$ cat src/rtl/pic_pkg.sv
// PIC request/in-service shared definitions.
// INTA FSM encodings, IR count and the rotating priority picker.
package pic_pkg;

    localparam int NUM_IR = 8;

    localparam logic [1:0] IDLE = 2'd0;
    localparam logic [1:0] ACK1 = 2'd1;
    localparam logic [1:0] ACK2 = 2'd2;

    // Vector returned when INTA arrives with nothing left to serve.
    localparam logic [7:0] SPURIOUS_VEC = 8'h80;

    // One-hot of the highest-priority set bit; rot names the lowest IR,
    // so scanning starts at rot+1 and wraps.
    function automatic logic [7:0] rotate_mask_first(
        input logic [7:0] vec,
        input logic [2:0] rot
    );
        logic [7:0] res;
        logic [2:0] idx;
        logic       found;
        res   = '0;
        found = 1'b0;
        for (int k = 0; k < NUM_IR; k++) begin
            idx = rot + 3'd1 + 3'(k);
            if (!found && vec[idx]) begin
                res[idx] = 1'b1;
                found    = 1'b1;
            end
        end
        return res;
    endfunction

endpackage

$ cat src/rtl/pic_priority_resolver.sv
// PIC rotating priority resolver.
// Ports: vec (candidate bits), rot (lowest-priority IR) -> onehot (winner or 0).
module pic_priority_resolver
    import pic_pkg::*;
(
    input  logic [7:0] vec,
    input  logic [2:0] rot,
    output logic [7:0] onehot
);

    assign onehot = rotate_mask_first(vec, rot);

endmodule

$ cat src/rtl/interrupt_request_service.sv
// PIC request/in-service datapath: IRR, ISR, INT and the two-pulse INTA sequence.
// Ports: clk, reset_n (sync, active low), irq_in[7:0], int_ack (async, active low),
//   init_clear, level_edge_triggered, int_mask, eoi, priority_rotate, clear_IRR;
//   outputs irr, isr, INT, highest_level_in_service, acknowledge_interrupt, ack_done.
module interrupt_request_service
    import pic_pkg::*;
#(
    parameter int SYNC_STAGES = 2
) (
    input  logic       clk,
    input  logic       reset_n,
    input  logic [7:0] irq_in,
    input  logic       int_ack,
    input  logic       init_clear,
    input  logic       level_edge_triggered,
    input  logic [7:0] int_mask,
    input  logic [7:0] eoi,
    input  logic [2:0] priority_rotate,
    input  logic [7:0] clear_IRR,
    output logic [7:0] irr,
    output logic [7:0] isr,
    output logic       INT,
    output logic [7:0] highest_level_in_service,
    output logic [7:0] acknowledge_interrupt,
    output logic       ack_done
);

    logic [SYNC_STAGES-1:0][7:0] irq_sync;
    logic [SYNC_STAGES-1:0]      ack_sync;
    logic [7:0]                  irq_d;
    logic                        ack_d;

    logic [7:0] irq_s;
    logic       ack_s;
    logic [7:0] irq_rise;
    logic       ack_fall;
    logic       ack_rise;

    logic [1:0] state;
    logic [1:0] state_next;
    logic [7:0] masked_irr;
    logic [7:0] req_vec;
    logic [7:0] set_vec;
    logic [7:0] ack_next;
    logic [7:0] irr_next;
    logic [7:0] isr_next;
    logic       done_next;
    logic       pending;
    logic       int_next;

    // Synchronisers and their edge-detect flops keep running through
    // init_clear; only a real reset empties them.
    always_ff @(posedge clk) begin
        if (!reset_n) begin
            irq_sync <= '0;
            ack_sync <= '0;
            irq_d    <= '0;
            ack_d    <= 1'b0;
        end else begin
            irq_sync <= {irq_sync[SYNC_STAGES-2:0], irq_in};
            ack_sync <= {ack_sync[SYNC_STAGES-2:0], int_ack};
            irq_d    <= irq_s;
            ack_d    <= ack_s;
        end
    end

    assign irq_s    = irq_sync[SYNC_STAGES-1];
    assign ack_s    = ack_sync[SYNC_STAGES-1];
    assign irq_rise = irq_s & ~irq_d;
    assign ack_fall = ack_d & ~ack_s;
    assign ack_rise = ~ack_d & ack_s;

    assign masked_irr = irr & ~int_mask;

    pic_priority_resolver u_irr_res (
        .vec    (masked_irr),
        .rot    (priority_rotate),
        .onehot (req_vec)
    );

    pic_priority_resolver u_isr_res (
        .vec    (isr),
        .rot    (priority_rotate),
        .onehot (highest_level_in_service)
    );

    // Fully nested: the request must win outright against the level in
    // service; an equal level (same IR) does not count.
    assign pending = (|req_vec)
        && (rotate_mask_first(req_vec | highest_level_in_service,
                              priority_rotate) == req_vec)
        && (req_vec != highest_level_in_service);

    always_comb begin
        state_next = state;
        set_vec    = '0;
        done_next  = 1'b0;
        ack_next   = acknowledge_interrupt;
        unique case (state)
            IDLE: begin
                if (ack_fall) begin
                    state_next = ACK1;
                    set_vec    = req_vec;
                    ack_next   = (|req_vec) ? req_vec : SPURIOUS_VEC;
                end
            end
            ACK1: begin
                if (ack_fall) begin
                    state_next = ACK2;
                end
            end
            ACK2: begin
                if (ack_rise) begin
                    state_next = IDLE;
                    done_next  = 1'b1;
                end
            end
            default: state_next = IDLE;
        endcase
    end

    always_comb begin
        irr_next = '0;
        if (level_edge_triggered) begin
            irr_next = irq_s & ~clear_IRR;
        end else begin
            irr_next = (irr | irq_rise) & ~clear_IRR & ~set_vec;
        end
    end

    assign isr_next = (isr & ~eoi) | set_vec;

    // INT drops on the edge that starts the sequence, not one later.
    assign int_next = (state == IDLE) && !ack_fall && pending;

    always_ff @(posedge clk) begin
        if (!reset_n || init_clear) begin
            state                 <= IDLE;
            irr                   <= '0;
            isr                   <= '0;
            INT                   <= 1'b0;
            acknowledge_interrupt <= '0;
            ack_done              <= 1'b0;
        end else begin
            state                 <= state_next;
            irr                   <= irr_next;
            isr                   <= isr_next;
            INT                   <= int_next;
            acknowledge_interrupt <= ack_next;
            ack_done              <= done_next;
        end
    end

endmodule

$ cat config.mk
export PLATFORM = ihp-sg13g2
export DESIGN_NAME = interrupt_request_service
export DESIGN_NICKNAME = d
export VERILOG_FILES = /design/src/rtl/pic_pkg.sv /design/src/rtl/pic_priority_resolver.sv /design/src/rtl/interrupt_request_service.sv
export SDC_FILE = /design/constraint.sdc
export NUM_CORES = 1
export LEC_CHECK = 0
export BUFFER_PORTS_ARGS = -buffer_cell sg13g2_buf_2
export CORE_MARGIN = 17
export CORE_UTILIZATION = 40
export CTS_BUF_LIST = sg13g2_buf_8
export DETAILED_ROUTE_END_ITERATION = 7
export GPL_TIMING_DRIVEN = 0
export SYNTH_ARGS = -nofsm -noshare
export SYNTH_HDL_FRONTEND = slang
export SYNTH_HIERARCHICAL = 1
export SYNTH_SLANG_ARGS = --single-unit
$ cat constraint.sdc
create_clock -name clk -period 6.9 [get_ports clk]
set_clock_uncertainty 0.2 [all_clocks]
set_input_delay 1.38 -clock clk [delete_from_list [all_inputs] [get_ports clk]]
set_output_delay 1.38 -clock clk [all_outputs]
set_load 0.01 [all_outputs]
==> results of run 1 <==
==> worst max path at each step <==
| stage | startpoint | to | slack [ns] | depth (start not counted) |
|---|---|---|---|---|
| after detailed placement | priority_rotate[1] | INT | 1.14 | 26 |
| final | priority_rotate[1] | INT | 1.28 | 26 |
| after CTS | priority_rotate[1] | INT | 1.33 | 26 |
| after global placement | priority_rotate[2] | INT | 1.76 | 19 |
| after floorplan | int_mask[3] | INT | 2.59 | 20 |
| after global routing | priority_rotate[1] | INT | 1.02 | 26 |
==> critical path: stages <==
cell      delay [ns]
buf_8           0.05
buf_1           0.24
buf_8           0.15
buf_1           0.18
mux2_1          0.22
a221oi_1        0.16
buf_4           0.14
buf_1           0.19
buf_8           0.13
buf_1           0.17
nor2_1          0.08
o21ai_1         0.10
nand3_1         0.32
or2_1           0.20
buf_8           0.08
buf_1           0.15
mux4_1          0.26
mux2_2          0.20
buf_8           0.09
buf_1           0.14
or4_2           0.27
o21ai_1         0.12
a221oi_1        0.12
xor2_1          0.09
nand2_1         0.09
nor4_2          0.15
==> cells in the final DEF (no fill, tap or decap), types with 24 or more instances in the layout <==
master	n
buf_1	84
o21ai_1	41
buf_2	86
nor2b_1	29
a22oi_1	32
mux2_1	34
nor4_1	30
nand2b_1	42
nand4_1	39
and2_1	48
buf_8	34
nor2_1	38
nor3_1	29
a21oi_1	44
inv_1	24
mux4_1	30
dfrbpq_1	55
tiehi	55
nand2_1	66
nand3_1	29
==> final cells by class <==
type / count / area, sq um
Buffer: 75 / 1130
Tie cell: 55 / 399
Clock inverter: 1 / 5.44
Timing Repair Buffer: 132 / 1090
Sequential cell: 55 / 2690
Multi-Input combinational cell: 653 / 7640
Fill cell: 1743 / 14900
Inverter: 26 / 158
Clock buffer: 9 / 212
==> registers in the layout, summed over array words and instances, names as in the netlist <==
signal	flops
acknowledge_interrupt	8
irq_d	8
irq_s	8
irq_sync	8
irr	8
isr	8
ack_sync	2
state	2
INT	1
ack_d	1
ack_done	1
==> cell families (layout without fill, tap and decap cells) <==
logic type	Yosys count	after routing
AO/OA/AOI/OAI	153	153
XOR/XNOR	6	6
buffers and inverters	101	243
flip-flops	55	55
multiplexers	71	71
other	1	55
AND/OR/NAND/NOR	423	423
==> metal layers <==
layer | wire length (um) | track usage [%] | share of wire [%] | vias to the layer above
Metal1 | - | - | - | 3390
Metal2 | 14500 | 23.9 | 50 | 3213
Metal4 | 1930 | 0.351 | 6.6 | 3
Metal3 | 12700 | 14.2 | 44 | 343
Metal5 | 10 | 0 | 0.034 | -
==> power groups by stage <==
stage | Clock [uW] | Combinational, uW | Sequential, uW
after floorplan | 0 | 115 | 444
after global routing | 187 | 171 | 440
final | 171 | 159 | 440
after detailed placement | 0 | 156 | 444
after global placement | 0 | 149 | 444
after CTS | 176 | 156 | 440
==> metrics by stage <==
step	hold slack [ns]	area [sq um]
2_1_floorplan	0.0490	12000
3_3_place_gp	0.0498	12700
3_5_place_dp	0.0517	13100
4_1_cts	0.0588	13300
5_1_grt	0.0667	13300
6_report	0.0585	13300
==> reports/metrics.csv, run 1 <==
metric;value;unit
RR Endpoint;INT;
gr ovfl total;0;
Simple-Gate Fraction of Synth Area;34.8;%
Compound-Gate Fraction of Synth Area;13.9;%
GRT Total Usage;9.33;%
max-slew violations;0;
CTS Hold Bufs;0;
post-synthesis cell area;0.0116;sq mm
Worst Path Max Fanout;8;
Yosys top cell by area;dfrbpq_1;
critical path class;primary input to register;
PnR worst setup slack;1.28;ns
area grow syn2layout;14.6;%
Clock Power Share;22.2;%
Placed Cells incl. Taps;996;
fmax;178;MHz
largest net degree at the start of global routing;9;
CTS tree;built;
Initial Utilization;41.2;%
Final #Nets;1047;
Die X-Extent;205;um
Core Footprint;0.0283;sq mm
routed wire length;29.2;mm
slew margin rel.;80.6;%
Detailed Route Iter0 Violations;664;
Internal Power;613;uW
WP data arrival;5.46;ns
Core Rows;44;
# Post-CTS Setup Buffers;0;
Reg clk slew, reported paths;0.03;ns
Final Non-Filler Cells;1006;
Seq cells post-synth;55;
drt drc;0;
CTS H-tree lvls;3;
min cycle time layout;5.62;ns
mux cell area share after synthesis;16.3;%
Final TNS setup;0;ns
post-synthesis xor/xnor area fraction;0.749;%
Root Buffer;buf_8;
Post-DP HPWL;23.8;mm
vias in the first global route;6876;
part of the power in registers;57.1;%
Peak VDD IR;1.11;mV
RSZ-0062 raised after global routing;no;
Via Count;6949;
max-capacitance violation count;0;
Yosys warning total;5;
IO Count;74;
Tap Cells;0;
max-fanout violation count;0;
synth cell count leaders;66 x nand2_1, 55 x dfrbpq_1, 48 x and2_1;
Post-Place Setup Slack;1.14;ns
R2R setup slack;2.59;ns
Cells after Synth;810;
Die H;205;um
worst slew pin tran;0.486;ns
CTS Buf Count;9;
P_sw;157;uW
final hold vios;0;
Comb power frac;20.7;%
CTS max path bufs;2;
ys flop type;dfrbpq_1;
First-pass DRT Iterations;5;
final setup fails;0;
synth top area cells;dfrbpq_1 23%, mux4_1 9.8%, mux2_1 5.3%;
Tcrit/Tclk final;81.5;%
Synth top area share;23.2;%
hold path startpoint;irq_sync[2];
CTS sink count;55;
Worst Hold Path EP;irq_s[2];
Worst Hold Class;register to register;
first-pass GRT wire length;46.4;mm
Clk Latency, worst-skew pair;0.17;ns
Sw Ratio;20.3;%
gp weighted congestion;0.523;
syn_area_per_cell;14.4;sq um
initial antenna violation count;0;
total power;771;uW
largest family of logic cells by synthesized area;simple AND/OR/NAND/NOR gates;
Worst Hold Path Cells;1;
antenna cells;0;
Post-CTS Resized;0;
DIE AREA;0.0418;sq mm
R2R cell count;23;
P_leak;0.998;uW
top-count cell post-synth;nand2_1;
Setup crit end kind;register;
Detail Route Antenna Nets;0;
Routed wire per std cell;29.0;um
Distinct cells, synth;41;
Core Util, Final;47.2;%
CP required;6.74;ns
Port Buf Inserts;70;
share of layout cells above drive strength 1;15.8;%
Cell Pwr Density;57.8;mW/mm^2
Worst setup SP type;primary input;
status;finished, final reports clean;
worst reg2reg path startpoint;irr[4];
Vias/cell;6.91;
part of the Yosys area used for sequential elements;23.2;%
Power figures use the tool's default switching activity.
==> run 2, diff against run 1 <==
Clock period 6.9 ns to 5.5 ns, I/O delays scaled along.
==> reports/metrics.csv, run 2 (synthesis gave the netlist of run 1 again) <==
metric;value;unit
status;finished, final reports clean;
max-slew violations;0;
Port Buf Inserts;70;
largest net degree at the start of global routing;9;
Worst Hold Class;register to register;
slew margin rel.;80.4;%
vias in the first global route;6876;
Clk Latency, worst-skew pair;0.17;ns
Core Footprint;0.0283;sq mm
PnR worst setup slack;0.272;ns
Detail Route Antenna Nets;0;
final hold vios;0;
Root Buffer;buf_8;
DIE AREA;0.0418;sq mm
first-pass GRT wire length;46.4;mm
Final TNS setup;0;ns
Worst Path Max Fanout;8;
CP required;5.34;ns
worst slew pin tran;0.490;ns
Cell Pwr Density;72.4;mW/mm^2
CTS max path bufs;2;
Die H;205;um
hold slack;0.0585;ns
Core Rows;44;
gr ovfl total;0;
antenna cells;0;
routed wire length;29.3;mm
initial antenna violation count;0;
Vias/cell;6.90;
final setup fails;0;
Setup crit end kind;register;
Tap Cells;0;
fmax;191;MHz
Reg clk slew, reported paths;0.04;ns
Final #Nets;1050;
Post-Place Setup Slack;0.0203;ns
max-capacitance violation count;0;
Peak VDD IR;1.40;mV
Layout Cell Area excl Fill;0.0134;sq mm
total power;968;uW
CTS Buf Count;9;
WP data arrival;5.07;ns
share of layout cells above drive strength 1;15.9;%
RSZ-0062 raised after global routing;no;
Initial Utilization;41.2;%
commonest cells after routing, fill and taps aside;86 x buf_1, 86 x buf_2, 66 x nand2_1;
placed cell areas;0.0131;sq mm
critical path class;primary input to register;
Detailed Route Iter0 Violations;614;
max-fanout violation count;0;
min cycle time layout;5.23;ns
GRT Total Usage;9.33;%
Die X-Extent;205;um
First-pass DRT Iterations;5;
Tcrit/Tclk final;95.1;%
drt drc;0;
Post-DP HPWL;23.8;mm
CTS Hold Bufs;0;
P_leak;0.997;uW
area grow syn2layout;14.8;%
CTS sink count;55;
Worst setup SP type;primary input;
Via Count;6960;
IO Count;74;
CTS tree;built;
CTS H-tree lvls;3;
gp weighted congestion;0.523;
Routed wire per std cell;29.0;um
## run 2: changes by cell type in the layout (fill, tap and decap cells not counted)
cell	before	now
buf_4	10	11
buf_1	84	86
## run 2: final timing paths
check / start / end / slack [ns] / depth (start not counted)
setup / recovery: priority_rotate[2] / INT / 0.27 / 25
hold / removal: irq_sync[2] / irq_s[2] / 0.06 / 1
setup reg to reg: irr[4] / INT / 1.18 / 23
hold reg to reg: irq_sync[2] / irq_s[2] / 0.06 / 1
## run 2: final cells by class
type / count / area, sq um
sequential: 55 / 2690
tie: 55 / 399
timing repair buffer: 135 / 1110
clock buffer: 9 / 212
clock inverter: 1 / 5.44
inverter: 26 / 158
multi-input combinational: 653 / 7640
fill: 1743 / 14900
buffer: 75 / 1130
## run 2: report_power, final
| group | internal (uW) | total (uW) | switching (uW) |
|---|---|---|---|
| Sequential | 550 | 552 | 2.14 |
| Clock | 121 | 216 | 93.7 |
| Combinational | 98.2 | 200 | 101 |
| Total | 769 | 968 | 197 |
## run 2: worst max-delay path: stages
cell,delay [ns]
buf_2,0.16
buf_16,0.13
buf_16,0.07
buf_1,0.20
buf_2,0.15
buf_1,0.16
buf_2,0.13
buf_1,0.18
nor4_1,0.09
nor4_1,0.22
a221oi_1,0.21
a22oi_1,0.13
nand4_1,0.32
or2_1,0.20
buf_8,0.09
a221oi_1,0.25
a22oi_1,0.13
buf_4,0.11
buf_1,0.15
nor4_1,0.25
or2_1,0.13
nand4_1,0.17
a21oi_2,0.11
o21ai_1,0.09
nor4_2,0.13
## run 2: through the flow
step                instances  util, %
global placement          934     44.8
global route             1009     47.3
CTS                      1006     47.2
finish                   1009     47.3
detailed placement        996     46.4
floorplan                 864        -
## run 2: what timing repair did
action,4_1_cts,5_1_grt
endpoints found under the setup margin,0,1
gates resized for setup,0,0
setup buffers,0,3
## run 2: per-layer routing
metal | global-route usage [%] | wire length (um) | share of wire [%]
Metal3 | 14.2 | 12600 | 43
Metal5 | 0 | 42 | 0.14
Metal2 | 23.9 | 14800 | 51
Metal4 | 0.351 | 1780 | 6.1
==> run 3, diff against run 2 <==
Settings changed: BUFFER_PORTS_ARGS -buffer_cell sg13g2_buf_2 to not set, DONT_BUFFER_PORTS set to 1.
==> reports/metrics.csv, run 3 (synthesis gave the netlist of run 1 again) <==
metric;value;unit
Post-DP HPWL;23.2;mm
Detailed Route Iter0 Violations;488;
slew margin rel.;79.1;%
Die X-Extent;205;um
Final TNS setup;0;ns
GRT Total Usage;8.97;%
gp weighted congestion;0.530;
commonest cells after routing, fill and taps aside;86 x buf_1, 66 x nand2_1, 55 x dfrbpq_1, 55 x tiehi, 48 x and2_1;
P_leak;1.03;uW
Core Rows;44;
min cycle time layout;5.18;ns
Tap Cells;0;
Clk Latency, worst-skew pair;0.17;ns
critical path class;primary input to register;
final setup fails;0;
Cell Pwr Density;75.0;mW/mm^2
max-slew violations;0;
hold slack;0.0575;ns
Final #Nets;981;
Port Buf Inserts;0;
share of layout cells above drive strength 1;9.68;%
Setup crit end kind;register;
WP data arrival;5.02;ns
Filler cells;1762;
Via Count;6775;
IO Count;74;
worst slew pin tran;0.525;ns
Routed wire per std cell;30.6;um
DIE AREA;0.0418;sq mm
routed wire length;28.8;mm
final hold vios;0;
Vias/cell;7.21;
Root Buffer;buf_8;
Worst Path Max Fanout;8;
Worst setup SP type;primary input;
Tcrit/Tclk final;94.2;%
fmax;193;MHz
CTS Buf Count;9;
First-pass DRT Iterations;7;
Detail Route Antenna Nets;0;
status;finished, final reports clean;
vias in the first global route;6524;
CP required;5.34;ns
Reg clk slew, reported paths;0.03;ns
Die H;205;um
max-capacitance violation count;0;
area grow syn2layout;9.44;%
Post-Place Setup Slack;0.0124;ns
first-pass GRT wire length;44.1;mm
drt drc;0;
initial antenna violation count;0;
Worst Hold Class;register to register;
Initial Utilization;41.2;%
antenna cells;0;
CTS tree;built;
CTS sink count;55;
largest net degree at the start of global routing;9;
PnR worst setup slack;0.321;ns
Core Footprint;0.0283;sq mm
CTS max path bufs;2;
gr ovfl total;0;
Peak VDD IR;1.33;mV
RSZ-0062 raised after global routing;no;
max-fanout violation count;0;
commonest non-fill, non-tap cell in the layout;buf_1;
total power;955;uW
CTS H-tree lvls;3;
==> run 3: cell types whose count changed in the layout (fill, tap and decap cells not counted), sizes merged <==
cell | previous run | this run
buf | 219 | 150
==> run 3: what timing repair did <==
action	CTS	global route
setup buffers	0	4
gates resized for setup	0	1
hold buffers	0	0
endpoints found under the setup margin	0	1
==> run 3: metal layers <==
metal	global-route usage, %	wire, um	vias up
Metal5	0	39	-
Metal4	0.351	2150	6
Metal3	14.0	12800	343
Metal2	22.5	13800	3165
Metal1	-	-	3261
==> run 3: metrics by stage <==
step	utilization [%]	area, sq um	instances
2_1_floorplan	-	12000	864
3_3_place_gp	42.6	12000	864
3_5_place_dp	44.1	12500	926
4_1_cts	44.9	12700	936
5_1_grt	45.1	12700	940
6_report	45.1	12700	940
==> run 3: power by group <==
group / total, uW / internal [uW] / switching [uW]
combinational: 188 / 90.8 / 96.8
sequential: 552 / 550 / 2.30
clock: 215 / 121 / 93.3
total: 955 / 762 / 192
==> run 3: area by class of cell <==
type	count	area, sq um	area share [%]
Multi-Input combinational cell	653	7640	60.0
Sequential cell	55	2690	21.2
Buffer	75	1130	8.88
Timing Repair Buffer	66	488	3.83
Tie cell	55	399	3.14
Clock buffer	9	212	1.67
Inverter	26	158	1.24
Clock inverter	1	5.44	0.0428
==> run 3: path summary, 6_finish.rpt <==
check | start | endpoint | slack (ns) | cells after the start
worst max register to register | irr[4] | INT | 1.11 | 23
worst min register to register | irq_sync[4] | irq_s[4] | 0.06 | 1
worst min-delay path | irq_sync[4] | irq_s[4] | 0.06 | 1
worst max-delay path | priority_rotate[1] | INT | 0.32 | 27
==> run 3: worst max-delay path, cell delays in order <==
cell and delay [ns]:
buf_8 0.06, buf_1 0.23, buf_8 0.14, buf_1 0.18
mux2_1 0.22, a221oi_1 0.16, buf_4 0.14, buf_1 0.18
buf_8 0.13, buf_1 0.15, nor2_1 0.08, o21ai_1 0.11
nand3_1 0.11, buf_4 0.11, or2_1 0.12, buf_8 0.09
buf_1 0.16, mux4_1 0.26, mux2_2 0.20, buf_8 0.10
buf_1 0.14, nand4_1 0.08, nand4_1 0.17, a221oi_1 0.23
and3_1 0.17, o21ai_1 0.07, nor4_2 0.12
